Note: the PDK is modified. The flow below ran on ASAP7 with modified .lib files, in which the cells' delays, pin capacitances and power were randomly rescaled. The results are therefore not those of the original ASAP7. The other PDK files (.lef, .gds, wire RC) are unchanged.

$ cat src/rtl/blink_pkg.sv
// Shared definitions for the key-driven blink controller and the downstream LED blinker.
package blink_pkg;

  typedef enum logic [1:0] {
    MODE_0 = 2'd0,
    MODE_1 = 2'd1,
    MODE_2 = 2'd2,
    MODE_3 = 2'd3
  } mode_t;

  typedef enum logic [1:0] {
    ST_IDLE         = 2'd0,
    ST_PRESS_WAIT   = 2'd1,
    ST_HELD         = 2'd2,
    ST_RELEASE_WAIT = 2'd3
  } kb_state_t;

  localparam logic [31:0] HALF_P_0 = 32'd49_999_999;
  localparam logic [31:0] HALF_P_1 = 32'd24_999_999;
  localparam logic [31:0] HALF_P_2 = 32'd12_499_999;
  localparam logic [31:0] HALF_P_3 = 32'd4_999_999;

  function automatic logic [31:0] half_period_of(mode_t m);
    case (m)
      MODE_0:  return HALF_P_0;
      MODE_1:  return HALF_P_1;
      MODE_2:  return HALF_P_2;
      default: return HALF_P_3;
    endcase
  endfunction

  function automatic mode_t mode_inc(mode_t m);
    logic [1:0] raw;
    raw = m + 2'd1;
    return mode_t'(raw);
  endfunction

endpackage

$ cat src/rtl/key_debounce.sv
// Push-button synchronizer and debounce FSM producing one strobe per qualified press.
//   state           | meaning
//   ST_IDLE         | key released and qualified
//   ST_PRESS_WAIT   | key low, counting stable low cycles
//   ST_HELD         | press qualified and reported, waiting for release
//   ST_RELEASE_WAIT | key high, counting stable high cycles
module key_debounce
  import blink_pkg::*;
#(
  parameter int DEBOUNCE_CYC = 1_000_000,
  parameter int SYNC_STAGES  = 2
) (
  input  logic clk,
  input  logic rst,
  input  logic key_n,
  output logic press_evt,
  output logic press_pulse
);

  localparam int CNT_W = $clog2(DEBOUNCE_CYC);
  // The cycle that leaves IDLE/HELD is already the first stable sample, so the
  // terminal count sits one below DEBOUNCE_CYC-1.
  localparam logic [CNT_W-1:0] CNT_LAST = CNT_W'(DEBOUNCE_CYC - 2);

  logic [SYNC_STAGES-1:0] sync_q;
  logic                   key_low;
  kb_state_t              state, state_n;
  logic [CNT_W-1:0]       cnt, cnt_n;

  always_ff @(posedge clk) begin
    if (rst) begin
      sync_q <= '1;
    end else begin
      sync_q <= (sync_q << 1) | SYNC_STAGES'(key_n);
    end
  end

  assign key_low = ~sync_q[SYNC_STAGES-1];

  always_ff @(posedge clk) begin
    if (rst) begin
      state       <= ST_IDLE;
      cnt         <= '0;
      press_pulse <= 1'b0;
    end else begin
      state       <= state_n;
      cnt         <= cnt_n;
      press_pulse <= press_evt;
    end
  end

  always_comb begin
    state_n   = state;
    cnt_n     = cnt;
    press_evt = 1'b0;
    case (state)
      ST_IDLE: begin
        if (key_low) begin
          state_n = ST_PRESS_WAIT;
          cnt_n   = '0;
        end
      end
      ST_PRESS_WAIT: begin
        if (!key_low) begin
          state_n = ST_IDLE;
          cnt_n   = '0;
        end else if (cnt == CNT_LAST) begin
          state_n   = ST_HELD;
          cnt_n     = '0;
          press_evt = 1'b1;
        end else begin
          cnt_n = cnt + 1'b1;
        end
      end
      ST_HELD: begin
        if (!key_low) begin
          state_n = ST_RELEASE_WAIT;
          cnt_n   = '0;
        end
      end
      ST_RELEASE_WAIT: begin
        if (key_low) begin
          state_n = ST_HELD;
          cnt_n   = '0;
        end else if (cnt == CNT_LAST) begin
          state_n = ST_IDLE;
          cnt_n   = '0;
        end else begin
          cnt_n = cnt + 1'b1;
        end
      end
      default: begin
        state_n = ST_IDLE;
        cnt_n   = '0;
      end
    endcase
  end

endmodule

$ cat src/rtl/key_blink_ctrl.sv
// Key-press blink mode selector: debounced presses step the mode and reload the blink half-period.
module key_blink_ctrl
  import blink_pkg::*;
#(
  parameter int DEBOUNCE_CYC = 1_000_000,
  parameter int SYNC_STAGES  = 2
) (
  input  logic        clk,
  input  logic        rst,
  input  logic        key_n,
  output logic        press_pulse,
  output logic [1:0]  mode,
  output logic [31:0] half_period,
  output logic        period_upd
);

  logic  press_evt;
  mode_t mode_q;
  mode_t mode_nxt;

  key_debounce #(
    .DEBOUNCE_CYC (DEBOUNCE_CYC),
    .SYNC_STAGES  (SYNC_STAGES)
  ) u_debounce (
    .clk         (clk),
    .rst         (rst),
    .key_n       (key_n),
    .press_evt   (press_evt),
    .press_pulse (press_pulse)
  );

  assign mode_nxt = mode_inc(mode_q);

  // Registered from the same event as press_pulse so all outputs move on one edge.
  always_ff @(posedge clk) begin
    if (rst) begin
      mode_q      <= MODE_0;
      half_period <= HALF_P_0;
      period_upd  <= 1'b0;
    end else begin
      period_upd <= press_evt;
      if (press_evt) begin
        mode_q      <= mode_nxt;
        half_period <= half_period_of(mode_nxt);
      end
    end
  end

  assign mode = mode_q;

endmodule

$ cat config.mk
export PLATFORM = asap7
export DESIGN_NAME = key_blink_ctrl
export DESIGN_NICKNAME = d
export VERILOG_FILES = /design/src/rtl/blink_pkg.sv /design/src/rtl/key_debounce.sv /design/src/rtl/key_blink_ctrl.sv
export SDC_FILE = /design/constraint.sdc
export NUM_CORES = 1
export LEC_CHECK = 0
export BUFFER_PORTS_ARGS = -buffer_cell BUFx3_ASAP7_75t_R
export CORE_UTILIZATION = 51
export CORNER = TC
export DETAILED_ROUTE_END_ITERATION = 8
export GPL_TIMING_DRIVEN = 0
export PLACE_DENSITY = 0.88
export RECOVER_POWER = 25
export SLEW_MARGIN = 0
export SYNTH_ARGS = -nofsm -noshare
export SYNTH_HDL_FRONTEND = slang
export SYNTH_SLANG_ARGS = --single-unit
export TC_NLDM_LIB_FILES = /design/modified/asap7sc7p5t_AO_RVT_TT_nldm_211120.lib /design/modified/asap7sc7p5t_INVBUF_RVT_TT_nldm_220122.lib /design/modified/asap7sc7p5t_OA_RVT_TT_nldm_211120.lib /design/modified/asap7sc7p5t_SIMPLE_RVT_TT_nldm_211120.lib /design/modified/asap7sc7p5t_SEQ_RVT_TT_nldm_220123.lib
$ cat constraint.sdc
# times in ps, capacitances in fF
create_clock -name clk -period 310 [get_ports clk]
set_clock_uncertainty 10 [all_clocks]
set_input_delay 15.5 -clock clk [delete_from_list [all_inputs] [get_ports clk]]
set_output_delay 15.5 -clock clk [all_outputs]
set_load 3 [all_outputs]
$ cat asap7_excerpts/config.mk
# From asap7/config.mk (excerpt)
# The design's config.mk overrides what is set with ?=.
export DONT_USE_CELLS          = *x1p*_ASAP7* *xp*_ASAP7*
export DONT_USE_CELLS          += SDF* ICG*
export IO_PLACER_H             ?= M4
export IO_PLACER_V             ?= M5
export PLACE_DENSITY ?= 0.60
export MIN_ROUTING_LAYER       ?= M2
export MIN_CLK_ROUTING_LAYER   ?= M4
export MAX_ROUTING_LAYER       ?= M7
$ cat asap7_excerpts/tech.lef
# From asap7/lef/asap7_tech_1x_201209.lef (excerpt)
LAYER M1
  TYPE ROUTING ;
  DIRECTION VERTICAL ;
  PITCH 0.036 ;
  WIDTH 0.018 ;
END M1
LAYER M2
  TYPE ROUTING ;
  DIRECTION HORIZONTAL ;
  WIDTH 0.018 ;
  PITCH 0.045 0.036 ;
END M2
LAYER M3
  TYPE ROUTING ;
  DIRECTION VERTICAL ;
  PITCH 0.036 ;
  WIDTH 0.018 ;
END M3
LAYER M4
  TYPE ROUTING ;
  DIRECTION HORIZONTAL ;
  PITCH 0.048 ;
  WIDTH 0.024 ;
END M4
LAYER M5
  TYPE ROUTING ;
  DIRECTION VERTICAL ;
  PITCH 0.048 ;
  WIDTH 0.024 ;
END M5
LAYER M6
  TYPE ROUTING ;
  DIRECTION HORIZONTAL ;
  PITCH 0.064 ;
  WIDTH 0.032 ;
END M6
LAYER M7
  TYPE ROUTING ;
  DIRECTION VERTICAL ;
  PITCH 0.064 ;
  WIDTH 0.032 ;
  TYPE ROUTING ;
  DIRECTION VERTICAL ;
END M7
# From asap7/lef/asap7sc7p5t_28_R_1x_220121a.lef (excerpt)
SITE asap7sc7p5t
  CLASS CORE ;
  SIZE 0.054 BY 0.270 ;
END asap7sc7p5t
$ cat asap7_excerpts/setRC.tcl
# From asap7/setRC.tcl (excerpt)
# Resistance in kohm and capacitance in fF, per um of wire. Final timing uses extracted values instead.
set_layer_rc -layer M2 -resistance 4.62311E-02 -capacitance 1.84542E-01
set_layer_rc -layer M3 -resistance 3.63251E-02 -capacitance 1.53955E-01
set_layer_rc -layer M4 -resistance 2.03083E-02 -capacitance 1.89434E-01
set_layer_rc -layer M5 -resistance 1.93005E-02 -capacitance 1.71593E-01
set_layer_rc -layer M6 -resistance 1.18619E-02 -capacitance 1.76146E-01
set_layer_rc -layer M7 -resistance 1.25311E-02 -capacitance 1.47030E-01
set_wire_rc -signal -resistance 3.23151E-02 -capacitance 1.73323E-01
set_wire_rc -clock -resistance 5.13971E-02 -capacitance 1.44549E-01
$ cat asap7_excerpts/modified/cells.lib
/* Modified .lib (not the original ASAP7 values) */
/* An excerpt, not the whole library; the values are the modified ones that the flow read. Cells:
   for some kinds of gate, the type with the most total area after synthesis of run 1. Some cells of
   the worst setup path after synthesis of run 1 are included. Some of that path's arcs have their
   delay table, with only the index points near the path's slews and loads. Further tables are
   examples, with their first few index points only. Units and nominal conditions, the same in each
   file, are given once. Everything else is left out. */
/* /design/modified/asap7sc7p5t_AO_RVT_TT_nldm_211120.lib (modified) */
library (asap7sc7p5t_AO_RVT_TT_nldm_211120) {
  delay_model : table_lookup;
  capacitive_load_unit (1,ff);
  leakage_power_unit : "1pW";
  time_unit : "1ps";
  voltage_unit : "1V";
  nom_voltage : 0.7;
  lu_table_template (delay_template_7x7_x1) {
    variable_1 : input_net_transition;
    variable_2 : total_output_net_capacitance;
  }
  cell (AO21x1_ASAP7_75t_R) {
    area : 0.08748;
    leakage_power () {
      value : 86.1464;
    }
    pin (Y) {
      direction : output;
      function : "(A1 * A2) + (B)";
    }
    pin (A1) {
      direction : input;
      capacitance : 0.578266;
    }
    pin (A2) {
      direction : input;
      capacitance : 0.592821;
    }
    pin (B) {
      direction : input;
      capacitance : 0.593566;
    }
  }
  cell (AO31x2_ASAP7_75t_R) {
    area : 0.23328;
    pin (Y) {
      direction : output;
      function : "(A1 * A2 * A3) + (B)";
      timing () {
        related_pin : "A3";
        timing_sense : positive_unate;
        timing_type : combinational;
        cell_rise (delay_template_7x7_x1) {
          index_1 ("20, 40");
          index_2 ("1.44, 2.88");
          values ( \
            "30.9729, 35.6929", \
            "34.6733, 39.459" \
          );
        }
      }
    }
    pin (A1) {
      direction : input;
      capacitance : 1.15186;
    }
    pin (A2) {
      direction : input;
      capacitance : 1.07218;
    }
    pin (A3) {
      direction : input;
      capacitance : 1.06148;
    }
    pin (B) {
      direction : input;
      capacitance : 0.948246;
    }
  }
}
/* /design/modified/asap7sc7p5t_INVBUF_RVT_TT_nldm_220122.lib (modified) */
library (asap7sc7p5t_INVBUF_RVT_TT_nldm_211120) {
  lu_table_template (delay_template_7x7_x1) {
    variable_1 : input_net_transition;
    variable_2 : total_output_net_capacitance;
  }
  power_lut_template (power_template_7x7_x1) {
    variable_1 : input_transition_time;
    variable_2 : total_output_net_capacitance;
  }
  cell (BUFx12f_ASAP7_75t_R) {
    area : 0.26244;
    pin (Y) {
      direction : output;
      function : "A";
      timing () {
        related_pin : "A";
        timing_sense : positive_unate;
        timing_type : combinational;
        cell_fall (delay_template_7x7_x1) {
          index_1 ("20, 40");
          index_2 ("5.76, 11.52, 23.04");
          values ( \
            "29.4066, 32.6138, 37.958", \
            "37.5208, 40.8339, 46.3258" \
          );
        }
      }
    }
    pin (A) {
      direction : input;
      capacitance : 2.29602;
    }
  }
  cell (BUFx2_ASAP7_75t_R) {
    area : 0.0729;
    leakage_power () {
      value : 113.234;
    }
    pin (Y) {
      direction : output;
      function : "A";
      internal_power () {
        related_pin : "A";
        rise_power (power_template_7x7_x1) {
          index_1 ("5, 10");
          index_2 ("1.44, 2.88");
          values ( \
            "0.215503, 0.225809", \
            "0.210984, 0.220434" \
          );
        }
      }
    }
    pin (A) {
      direction : input;
      capacitance : 0.523593;
    }
  }
  cell (INVx1_ASAP7_75t_R) {
    area : 0.04374;
    leakage_power () {
      value : 49.1124;
    }
    pin (Y) {
      direction : output;
      function : "!A";
      timing () {
        related_pin : "A";
        timing_sense : negative_unate;
        timing_type : combinational;
        cell_rise (delay_template_7x7_x1) {
          index_1 ("5, 10");
          index_2 ("0.72, 1.44, 2.88");
          values ( \
            "6.14736, 8.75871, 13.8622", \
            "7.74243, 10.3382, 15.4085" \
          );
        }
      }
    }
    pin (A) {
      direction : input;
      capacitance : 0.812106;
    }
  }
}
/* /design/modified/asap7sc7p5t_OA_RVT_TT_nldm_211120.lib (modified) */
library (asap7sc7p5t_OA_RVT_TT_nldm_211120) {
  lu_table_template (delay_template_7x7_x1) {
    variable_1 : input_net_transition;
    variable_2 : total_output_net_capacitance;
  }
  cell (OAI21x1_ASAP7_75t_R) {
    area : 0.11664;
    leakage_power () {
      value : 173.705;
    }
    pin (Y) {
      direction : output;
      function : "(!A1 * !A2) + (!B)";
      timing () {
        related_pin : "A1";
        timing_sense : negative_unate;
        timing_type : combinational;
        cell_rise (delay_template_7x7_x1) {
          index_1 ("5, 10, 20");
          index_2 ("0.72, 1.44");
          values ( \
            "10.8482, 13.8405", \
            "12.441, 15.4634", \
            "15.745, 18.9242" \
          );
        }
      }
    }
    pin (A1) {
      direction : input;
      capacitance : 1.24589;
    }
    pin (A2) {
      direction : input;
      capacitance : 1.0668;
    }
    pin (B) {
      direction : input;
      capacitance : 1.40077;
    }
  }
}
/* /design/modified/asap7sc7p5t_SIMPLE_RVT_TT_nldm_211120.lib (modified) */
library (asap7sc7p5t_SIMPLE_RVT_TT_nldm_211120) {
  lu_table_template (delay_template_7x7_x1) {
    variable_1 : input_net_transition;
    variable_2 : total_output_net_capacitance;
  }
  power_lut_template (power_template_7x7_x1) {
    variable_1 : input_transition_time;
    variable_2 : total_output_net_capacitance;
  }
  cell (AND3x1_ASAP7_75t_R) {
    area : 0.08748;
    leakage_power () {
      value : 135.018;
    }
    pin (Y) {
      direction : output;
      function : "(A * B * C)";
      internal_power () {
        related_pin : "C";
        rise_power (power_template_7x7_x1) {
          index_1 ("5, 10, 20");
          index_2 ("0.72, 1.44, 2.88");
          values ( \
            "0.147109, 0.153526, 0.160424", \
            "0.142272, 0.148395, 0.155333", \
            "0.13514, 0.140695, 0.144142" \
          );
        }
      }
    }
    pin (A) {
      direction : input;
      capacitance : 0.678218;
    }
    pin (B) {
      direction : input;
      capacitance : 0.635967;
    }
    pin (C) {
      direction : input;
      capacitance : 0.635133;
    }
  }
  cell (AND5x1_ASAP7_75t_R) {
    area : 0.11664;
    pin (Y) {
      direction : output;
      function : "(A * B * C * D * E)";
      timing () {
        related_pin : "E";
        timing_sense : positive_unate;
        timing_type : combinational;
        cell_rise (delay_template_7x7_x1) {
          index_1 ("5, 10, 20");
          index_2 ("5.76, 11.52");
          values ( \
            "67.3087, 93.4492", \
            "68.3948, 94.5272", \
            "70.1613, 96.2851" \
          );
        }
      }
    }
    pin (A) {
      direction : input;
      capacitance : 0.592772;
    }
    pin (B) {
      direction : input;
      capacitance : 0.537811;
    }
    pin (C) {
      direction : input;
      capacitance : 0.536744;
    }
    pin (D) {
      direction : input;
      capacitance : 0.538399;
    }
    pin (E) {
      direction : input;
      capacitance : 0.580778;
    }
  }
  cell (NAND2x1_ASAP7_75t_R) {
    area : 0.08748;
    leakage_power () {
      value : 67.5143;
    }
    pin (Y) {
      direction : output;
      function : "(!A) + (!B)";
      timing () {
        related_pin : "A";
        timing_sense : negative_unate;
        timing_type : combinational;
        cell_rise (delay_template_7x7_x1) {
          index_1 ("5, 10");
          index_2 ("0.72, 1.44, 2.88");
          values ( \
            "8.71676, 11.2067, 16.0632", \
            "10.1577, 12.7294, 17.5696" \
          );
        }
      }
    }
    pin (A) {
      direction : input;
      capacitance : 0.901067;
    }
    pin (B) {
      direction : input;
      capacitance : 0.901201;
    }
  }
  cell (NOR2x1_ASAP7_75t_R) {
    area : 0.08748;
    leakage_power () {
      value : 114.067;
    }
    pin (Y) {
      direction : output;
      function : "(!A * !B)";
    }
    pin (A) {
      direction : input;
      capacitance : 1.11151;
    }
    pin (B) {
      direction : input;
      capacitance : 1.12907;
    }
  }
  cell (NOR2x2_ASAP7_75t_R) {
    area : 0.1458;
    pin (Y) {
      direction : output;
      function : "(!A * !B)";
      timing () {
        related_pin : "B";
        timing_sense : negative_unate;
        timing_type : combinational;
        cell_rise (delay_template_7x7_x1) {
          index_1 ("5, 10, 20");
          index_2 ("1.44, 2.88");
          values ( \
            "9.76469, 13.1633", \
            "11.5724, 15.0619", \
            "14.541, 18.7317" \
          );
        }
      }
    }
    pin (A) {
      direction : input;
      capacitance : 2.14318;
    }
    pin (B) {
      direction : input;
      capacitance : 2.27642;
    }
  }
  cell (OR4x1_ASAP7_75t_R) {
    area : 0.10206;
    leakage_power () {
      value : 107.481;
    }
    pin (Y) {
      direction : output;
      function : "(A) + (B) + (C) + (D)";
      timing () {
        related_pin : "A";
        timing_sense : positive_unate;
        timing_type : combinational;
        cell_rise (delay_template_7x7_x1) {
          index_1 ("5, 10, 20");
          index_2 ("0.72, 1.44, 2.88");
          values ( \
            "11.0671, 13.581, 18.3559", \
            "12.4569, 14.9589, 19.7382", \
            "14.8472, 17.3506, 22.1361" \
          );
        }
      }
    }
    pin (A) {
      direction : input;
      capacitance : 0.631946;
    }
    pin (B) {
      direction : input;
      capacitance : 0.584966;
    }
    pin (C) {
      direction : input;
      capacitance : 0.580644;
    }
    pin (D) {
      direction : input;
      capacitance : 0.601266;
    }
  }
  cell (TIEHIx1_ASAP7_75t_R) {
    area : 0.04374;
    leakage_power () {
      value : 1.22757;
    }
    pin (H) {
      direction : output;
      function : "1";
    }
  }
  cell (XNOR2x2_ASAP7_75t_R) {
    area : 0.16038;
    leakage_power () {
      value : 198.691;
    }
    pin (Y) {
      direction : output;
      function : "(A * B) + (!A * !B)";
      timing () {
        related_pin : "A";
        timing_sense : positive_unate;
        timing_type : combinational;
        when : "B";
        cell_rise (delay_template_7x7_x1) {
          index_1 ("5, 10");
          index_2 ("1.44, 2.88");
          values ( \
            "30.388, 35.5164", \
            "31.9902, 37.1179" \
          );
        }
      }
    }
    pin (A) {
      direction : input;
      capacitance : 0.982382;
    }
    pin (B) {
      direction : input;
      capacitance : 0.949751;
    }
  }
}
/* /design/modified/asap7sc7p5t_SEQ_RVT_TT_nldm_220123.lib (modified) */
library (asap7sc7p5t_SEQ_RVT_TT_nldm_220123) {
  lu_table_template (delay_template_7x7) {
    variable_1 : input_net_transition;
    variable_2 : total_output_net_capacitance;
  }
  power_lut_template (passive_power_template_7x1) {
    variable_1 : input_transition_time;
  }
  cell (DFFHQNx1_ASAP7_75t_R) {
    area : 0.2916;
    leakage_power () {
      value : 181.492;
    }
    pin (QN) {
      direction : output;
      function : "IQN";
      timing () {
        related_pin : "CLK";
        timing_sense : non_unate;
        timing_type : rising_edge;
        cell_fall (delay_template_7x7) {
          index_1 ("5, 10, 20");
          index_2 ("0.72, 1.44, 2.88");
          values ( \
            "55.8377, 62.2738, 72.5022", \
            "57.9764, 64.4108, 74.6402", \
            "62.0002, 68.4365, 78.6638" \
          );
        }
      }
    }
    pin (CLK) {
      direction : input;
      capacitance : 0.569683;
      internal_power () {
        when : "(!D * !QN)";
        fall_power (passive_power_template_7x1) {
          index_1 ("5, 10, 20");
          values ( \
            "0.625482, 0.621741, 0.615312" \
          );
        }
      }
    }
    pin (D) {
      direction : input;
      capacitance : 0.670586;
    }
    ff (IQN,IQNN) {
      clocked_on : "CLK";
      next_state : "!D";
    }
  }
}
# results with the modified .lib
The excerpt's cells in the synthesized netlist of run 1
{"cell": "DFFHQNx1", "n": 35, "area_um2": 10.206}
{"cell": "BUFx2", "n": 31, "area_um2": 2.260}
{"cell": "AND3x1", "n": 24, "area_um2": 2.100}
{"cell": "INVx1", "n": 33, "area_um2": 1.443}
{"cell": "OR4x1", "n": 14, "area_um2": 1.429}
{"cell": "AO21x1", "n": 13, "area_um2": 1.137}
{"cell": "NOR2x1", "n": 13, "area_um2": 1.137}
{"cell": "NAND2x1", "n": 6, "area_um2": 0.525}
{"cell": "XNOR2x2", "n": 3, "area_um2": 0.481}
{"cell": "AND5x1", "n": 4, "area_um2": 0.467}
{"cell": "OAI21x1", "n": 3, "area_um2": 0.350}
{"cell": "NOR2x2", "n": 2, "area_um2": 0.292}
{"cell": "BUFx12f", "n": 1, "area_um2": 0.262}
{"cell": "AO31x2", "n": 1, "area_um2": 0.233}
{"cell": "TIEHIx1", "n": 1, "area_um2": 0.044}
{"cell": "other types (21)", "n": 69, "area_um2": 7.698}
{"cell": "all cells", "n": 253, "area_um2": 30.064}

Slew, load and delay along the worst setup path after synthesis of run 1
No wires, ideal clock.
{"block": "synth_launch", "path_type": "flip-flop to flip-flop", "launch_clk_at_ps": 0.0}
{"cell": "DFFHQNx1", "pins": "CLK -> QN", "edges": "rise -> fall", "input_transition_ps": 0.0, "fanout": 1, "load_fF": 2.29, "arc_delay_ps": 66.2, "t_out_ps": 66.2}
{"cell": "BUFx12f", "pins": "A -> Y", "edges": "fall -> fall", "input_transition_ps": 38.0, "fanout": 7, "load_fF": 6.14, "arc_delay_ps": 36.9, "t_out_ps": 103.1}
{"cell": "NOR2x2", "pins": "B -> Y", "edges": "fall -> rise", "input_transition_ps": 13.4, "fanout": 2, "load_fF": 1.21, "arc_delay_ps": 12.0, "t_out_ps": 115.1}
{"cell": "AND5x1", "pins": "E -> Y", "edges": "rise -> rise", "input_transition_ps": 13.7, "fanout": 1, "load_fF": 1.08, "arc_delay_ps": 47.8, "t_out_ps": 162.9}
{"cell": "AND5x2", "pins": "E -> Y", "edges": "rise -> rise", "input_transition_ps": 22.7, "fanout": 2, "load_fF": 1.77, "arc_delay_ps": 48.9, "t_out_ps": 211.8}
{"cell": "BUFx6f", "pins": "A -> Y", "edges": "rise -> rise", "input_transition_ps": 20.2, "fanout": 10, "load_fF": 7.17, "arc_delay_ps": 31.6, "t_out_ps": 243.4}
{"cell": "AO31x2", "pins": "A3 -> Y", "edges": "rise -> rise", "input_transition_ps": 20.3, "fanout": 1, "load_fF": 0.67, "arc_delay_ps": 28.5, "t_out_ps": 271.9}
{"cell": "AND3x2", "pins": "C -> Y", "edges": "rise -> rise", "input_transition_ps": 14.9, "fanout": 1, "load_fF": 0.67, "arc_delay_ps": 31.2, "t_out_ps": 303.0}
{"block": "synth_path_end", "t_arrival_ps": 303.0, "t_required_ps": 274.7, "setup_slack_ps": -28.3}

# results with the modified .lib
==> out/metrics.cfg, run 1 <==
[synth]
ys_top_cells_by_count = 35 x DFFHQNx1, 33 x INVx1, 31 x BUFx2
yosysMostFrequentCell = DFFHQNx1
synthFlopType = DFFHQNx1
synth_top_cell_by_area = DFFHQNx1
syn_inst = 253
ys_seq_elements = 35
synth-seq-area-share_pct = 33.9
synthArstFlopShare_pct = 0
synthTopCellsByArea = DFFHQNx1 34%, BUFx2 7.5%, AND3x1 7.0%
synth_top_cell_area_share_pct = 33.9
ys_types = 36
avgSynthCellArea_um2 = 0.119
syn_area_um2 = 30.1
synth-warning-count = 1

[route]
drt_pass1_iterations = 4
vias = 2533
drc_errors = 0
wl_um = 635
drt-initial-drc-count = 39
postRouteAntennaNets = 0
viasPerCell = 6.67
avgRoutedWirePerCell_um = 1.67

[layout]
seq_area_um2 = 10.2
layout.nets = 326
diodes = 0
final_cells = 380
n_fill_cell = 283
area_delta_synth_final_pct = 26.2
multi_input_area_um2 = 15.3
drive_gt1_share_pct = 40.1

[grt]
grt_max_degree = 11
grt_pass1_wl_um = 950
grt_use_total_pct = 8.08
grt_pass1_vias = 2215
overflow = 0

[clock_tree]
clockBufferDepth = 2
numClockSinks = 35
h-tree-depth = 2
root_buffer = BUFx2
clock_latency_ps = 78
tritoncts = built
cts_buffers = 5
path_clk_slew_ps = 54

[floorplanning]
die_area_um2 = 93.6
io_pins = 39
core_um2 = 57.6
fp.dieH_um = 9.68
die_w_um = 9.68
num_rows = 28
start_util_pct = 52.2

[timing]
final_max_slew_viol_count = 0
finalCritPeriodShare_pct = 111
maxSlewHeadroom_pct = 77.5
worst_slack_ps = -32.8
setup_tns_ps = -281
rsz0062_at_grt = true
fmax_mhz = 2920
tightestPinTransition_ps = 72.0
hold_viol = 0
period_minus_slack_ps = 343
finalSetupViolCount = 22

[critical_path]
path_class = reg2reg
slowest_stage = DFFHQNx1
crit_fanout = 6
worstSetupEndpointType = flip-flop
reg2reg_from = u_debounce.cnt[4]
rrSetupSlack_ps = -33
r2r_end = half_period[18]
cp_slowest_stage_delay_ps = 77
crit_required_ps = 358
cp_top_family = simple AND/OR/NAND/NOR gates
cp_num_cells = 7
arrival_ps = 391
startpoint_type = flip-flop
cp.buffers_inverters = 2
crit_path_cell_trace = BUFx6f, NOR2x2, AND5x2, AND5x2, BUFx6f, AO21x1, AND3x2
rr_worst_depth = 7

[placed_design]
hpwl_um = 409
port_buffers = 24
dp_cells = 344
place.gp.congestion = 0.496

[worst_hold_path]
min_path_type = in2reg
hp-start = key_n
worstHoldPathCells = 5
whs_endpoint = u_debounce.sync_q[0]

[power_and_ir_drop]
leakage_uw = 0.0393
irDropWorstVdd_v = 0.00233
p_per_area_nw_per_um2 = 6570
power.total_uw = 249

[run_status]
violations = negative setup slack
status = finished, violations left

[flow_run]
drv_cap = 0

flip-flops by register name (all words and copies together), names as in the netlist:
signal,cells
half_period,8
u_debounce.cnt,20
u_debounce.state,2
u_debounce.sync_q,2
mode,2
u_debounce.press_pulse,1
cells in the final DEF (no fill, tap or decap), types with 10 or more instances in the layout:
cell and instances:
BUFx2 44, BUFx3 39, DFFHQNx1 34, INVx1 33
AND3x1 23, NOR2x1 13, BUFx6f 13, AO21x1 13
OR3x1 13, OR4x1 13, AND4x1 10
cell families (layout without fill, tap and decap cells):
kind of cell	after synthesis	in the layout	synth area share (%)
simple gates	104	104	34.0
compound gates	36	36	13.8
buf+inv	72	132	15.8
xor+xnor	4	4	2.13
flops	35	35	33.9
other cells	2	13	0.291
layer usage:
| metal | track usage, % | wire [um] | up-vias |
|---|---|---|---|
| M7 | 0 | 0 | - |
| M6 | 0 | 0 | 0 |
| M5 | 3.10 | 27 | 0 |
| M4 | 2.43 | 75 | 42 |
| M3 | 16.1 | 320 | 206 |
| M2 | 17.7 | 212 | 1298 |
| M1 | - | - | 987 |
power breakdown:
part / leakage, uW / switching (uW) / internal, uW / total (uW)
Clock: 0.000530 / 50.0 / 35.4 / 85.4
Sequential: 0.00607 / 0.301 / 144 / 145
Combinational: 0.0327 / 11.2 / 7.74 / 19.0
worst min-delay path, stage by stage:
cell	delay, ps
BUFx2	20
BUFx3	22
BUFx2	24
OR2x2	18
BUFx2	23
layout make-up:
type	instances	area share, %
well taps	56	4.30
clock inverters	1	0.154
multi-input cells	144	40.3
clock buffers	7	1.50
inverters	33	3.80
tie cells	13	1.50
plain buffers	36	8.07
repair buffers	55	13.4
flip-flops and latches	35	26.9
how the worst max path moves through the flow:
stage | start | endpoint | slack, ps
after floorplan | u_debounce.cnt[5] | mode[1] | -19
after global placement | u_debounce.cnt[5] | half_period[18] | -30
after detailed placement | u_debounce.cnt[5] | mode[1] | -30
after CTS | u_debounce.cnt[5] | half_period[18] | -31
after global routing | u_debounce.cnt[4] | half_period[18] | -38
final | u_debounce.cnt[4] | half_period[18] | -33
repair_timing:
item / 4_1_cts / 5_1_grt
resized for setup: 7 / 9
pin swaps: 12 / 9
hold buffers: 4 / 0
setup endpoints to repair: 30 / 30
hold endpoints to repair: 5 / 0
setup buffers: 13 / 11
cloned: 2 / 1
stage by stage:
stage / cell area, um^2 / util [%] / hold WS (ps) / setup WS, ps
global placement: 34.4 / 59.8 / 30.6 / -29.7
floorplan: 30.7 / - / 10.0 / -19.5
CTS: 37.0 / 64.3 / 13.4 / -31.1
global route: 37.9 / 65.9 / 11.1 / -37.7
finish: 37.9 / 65.9 / 14.7 / -32.8
detailed placement: 34.4 / 59.8 / 30.5 / -30.3
Note: power is estimated with default switching activity, not from simulation.
==> run 2: changes to the inputs <==
--- a/config.mk
+++ b/config.mk
@@ -6,12 +6,14 @@
 export NUM_CORES = 1
 export LEC_CHECK = 0
 export BUFFER_PORTS_ARGS = -buffer_cell BUFx3_ASAP7_75t_R
+export CORE_ASPECT_RATIO = 0.75
 export CORE_UTILIZATION = 51
 export CORNER = TC
 export DETAILED_ROUTE_END_ITERATION = 8
 export GPL_TIMING_DRIVEN = 0
 export PLACE_DENSITY = 0.88
 export RECOVER_POWER = 25
+export SETUP_SLACK_MARGIN = 30.0
 export SLEW_MARGIN = 0
 export SYNTH_ARGS = -nofsm -noshare
 export SYNTH_HDL_FRONTEND = slang
# results with the modified .lib
==> run 2 against run 1 <==
Net effect: the run still ends with negative setup slack unresolved; non-clock buffer count rose by 8; sequential share of layout area down 0.63 points; die area increased by 0.35%; global-route usage grew 0.62 points; register-to-register slack worse by 3 ps; cell area grew 2.2%; largest cell class unchanged.
==> out/metrics.cfg, run 2 (synthesis results as in run 1) <==
[run_status]
status = finished, violations left
violations = negative setup slack

[route]
postRouteAntennaNets = 0
wl_m4_um = 91
drc_errors = 0
viasPerCell = 6.77
drt_pass1_iterations = 4
vias = 2574
wirelength_m2_um = 245
wl_um = 688
avgRoutedWirePerCell_um = 1.81
drt-initial-drc-count = 71
routed-wl-m3_um = 331

[power_and_ir_drop]
irDropWorstVdd_v = 0.00199
p_per_area_nw_per_um2 = 6820
swShare_pct = 23.8
internal_power_uw = 202
pwr-share-comb_pct = 7.9
power.total_uw = 265
leakage_uw = 0.0414
switchingPower_uw = 62.9
p_seq_share_pct = 54.7
clkPwrFrac_pct = 37.4

[timing]
period_minus_slack_ps = 346
whs_ps = 12.5
finalSetupViolCount = 31
maxSlewHeadroom_pct = 75.1
hold_viol = 0
final_max_slew_viol_count = 0
finalCritPeriodShare_pct = 112
setup_tns_ps = -482
rsz0062_at_grt = true
fmax_mhz = 2890
tightestPinTransition_ps = 79.7
worst_slack_ps = -35.8

[grt]
grt_max_degree = 11
grt_pass1_vias = 2225
grt_use_total_pct = 8.70
grt_pass1_wl_mm = 1.05
overflow = 0

[floorplanning]
start_util_pct = 52.7
io_pins = 39
core_um2 = 57.0
num_rows = 24
die_w_um = 10.9
fp.dieH_um = 8.65
die_area_um2 = 94.0

[layout]
n_fill_cell = 270
multi_input_area_um2 = 15.3
layout.nets = 334
largest_register_ffs = 20
mostFrequentLayoutCells = 45 x BUFx3, 43 x BUFx2, 35 x DFFHQNx1
reg_top3 = u_debounce.cnt x20, half_period x8
area_delta_synth_final_pct = 29.0
diodes = 0
drive_gt1_share_pct = 41.0
final_common_cell = BUFx3
largest-register = u_debounce.cnt
seq_area_um2 = 10.2
final_cells = 380

[clock_tree]
clockBufferDepth = 2
h-tree-depth = 2
numClockSinks = 35
clock_latency_ps = 78
path_clk_slew_ps = 55
cts_buffers = 5
tritoncts = built
root_buffer = BUFx2

[critical_path]
crit_fanout = 5
crit_required_ps = 361
startpoint_type = flip-flop
arrival_ps = 397
path_class = reg2reg
worstSetupEndpointType = flip-flop

[flow_run]
drv_cap = 0

[placed_design]
port_buffers = 24
hpwl_um = 449
pre_cts_slack_ps = -31.6
dp_cells = 336
place.gp.congestion = 0.519

[worst_hold_path]
min_path_type = in2reg

==> run 2: cell types whose count changed in the layout (fill, tap and decap cells not counted), sizes merged <==
cell  delta
INV      -1
BUF      +9
==> run 2: area by class of cell <==
type	instances	share of cell area [%]
Clock buffer	8	1.95
Inverter	33	3.72
Tap cell	48	3.61
Tie cell	13	1.47
Buffer	39	9.10
Timing Repair Buffer	60	14.4
Sequential cell	35	26.3
Multi-Input combinational cell	144	39.4
==> run 2: power by group through the flow <==
stage	clock, uW	combinational [uW]	sequential (uW)
4_1_cts	98.3	19.8	145
3_5_place_dp	0	16.8	152
3_3_place_gp	0	16.7	152
6_report	98.9	20.9	145
2_1_floorplan	0	15.1	152
5_1_grt	103	21.8	145
==> run 2: final timing paths <==
path | from | end | slack (ps) | cells after the start
max reg2reg | u_debounce.cnt[5] | mode[1] | -36 | 7
max | u_debounce.cnt[5] | mode[1] | -36 | 7
min | key_n | u_debounce.sync_q[0] | 12 | 5
min reg2reg | u_debounce.sync_q[0] | u_debounce.sync_q[1] | 35 | 1
==> run 2: per-stage QoR <==
stage,utilization (%),area [um^2]
2_1_floorplan,-,30.7
3_3_place_gp,60.0,34.2
3_5_place_dp,60.0,34.2
4_1_cts,65.7,37.5
5_1_grt,68.0,38.8
6_report,68.0,38.8
==> run 2: timing repair <==
| item | 4_1_cts | 5_1_grt |
|---|---|---|
| hold endpoints to repair | 3 | 0 |
| gates cloned | 3 | 1 |
| pin swaps | 8 | 19 |
| hold buffers | 4 | 0 |
| endpoints found under the setup margin | 33 | 33 |
| setup buffers | 19 | 9 |
| resized for setup | 9 | 7 |
==> run 2: layer usage <==
metal	GRT usage [%]	vias up	share of wire (%)
M7	0	-	0
M6	0	0	0
M3	15.8	212	48
M4	3.71	35	13
M5	2.90	0	2.9
M1	-	1003	-
M2	20.1	1324	36
==> run 2: critical path: stages (launching register included) <==
cell	delay [ps]
DFFHQNx1	77
BUFx12	43
NOR2x2	15
AND5x2	47
AND5x2	42
BUFx6f	31
AO31x2	29
AND3x2	32
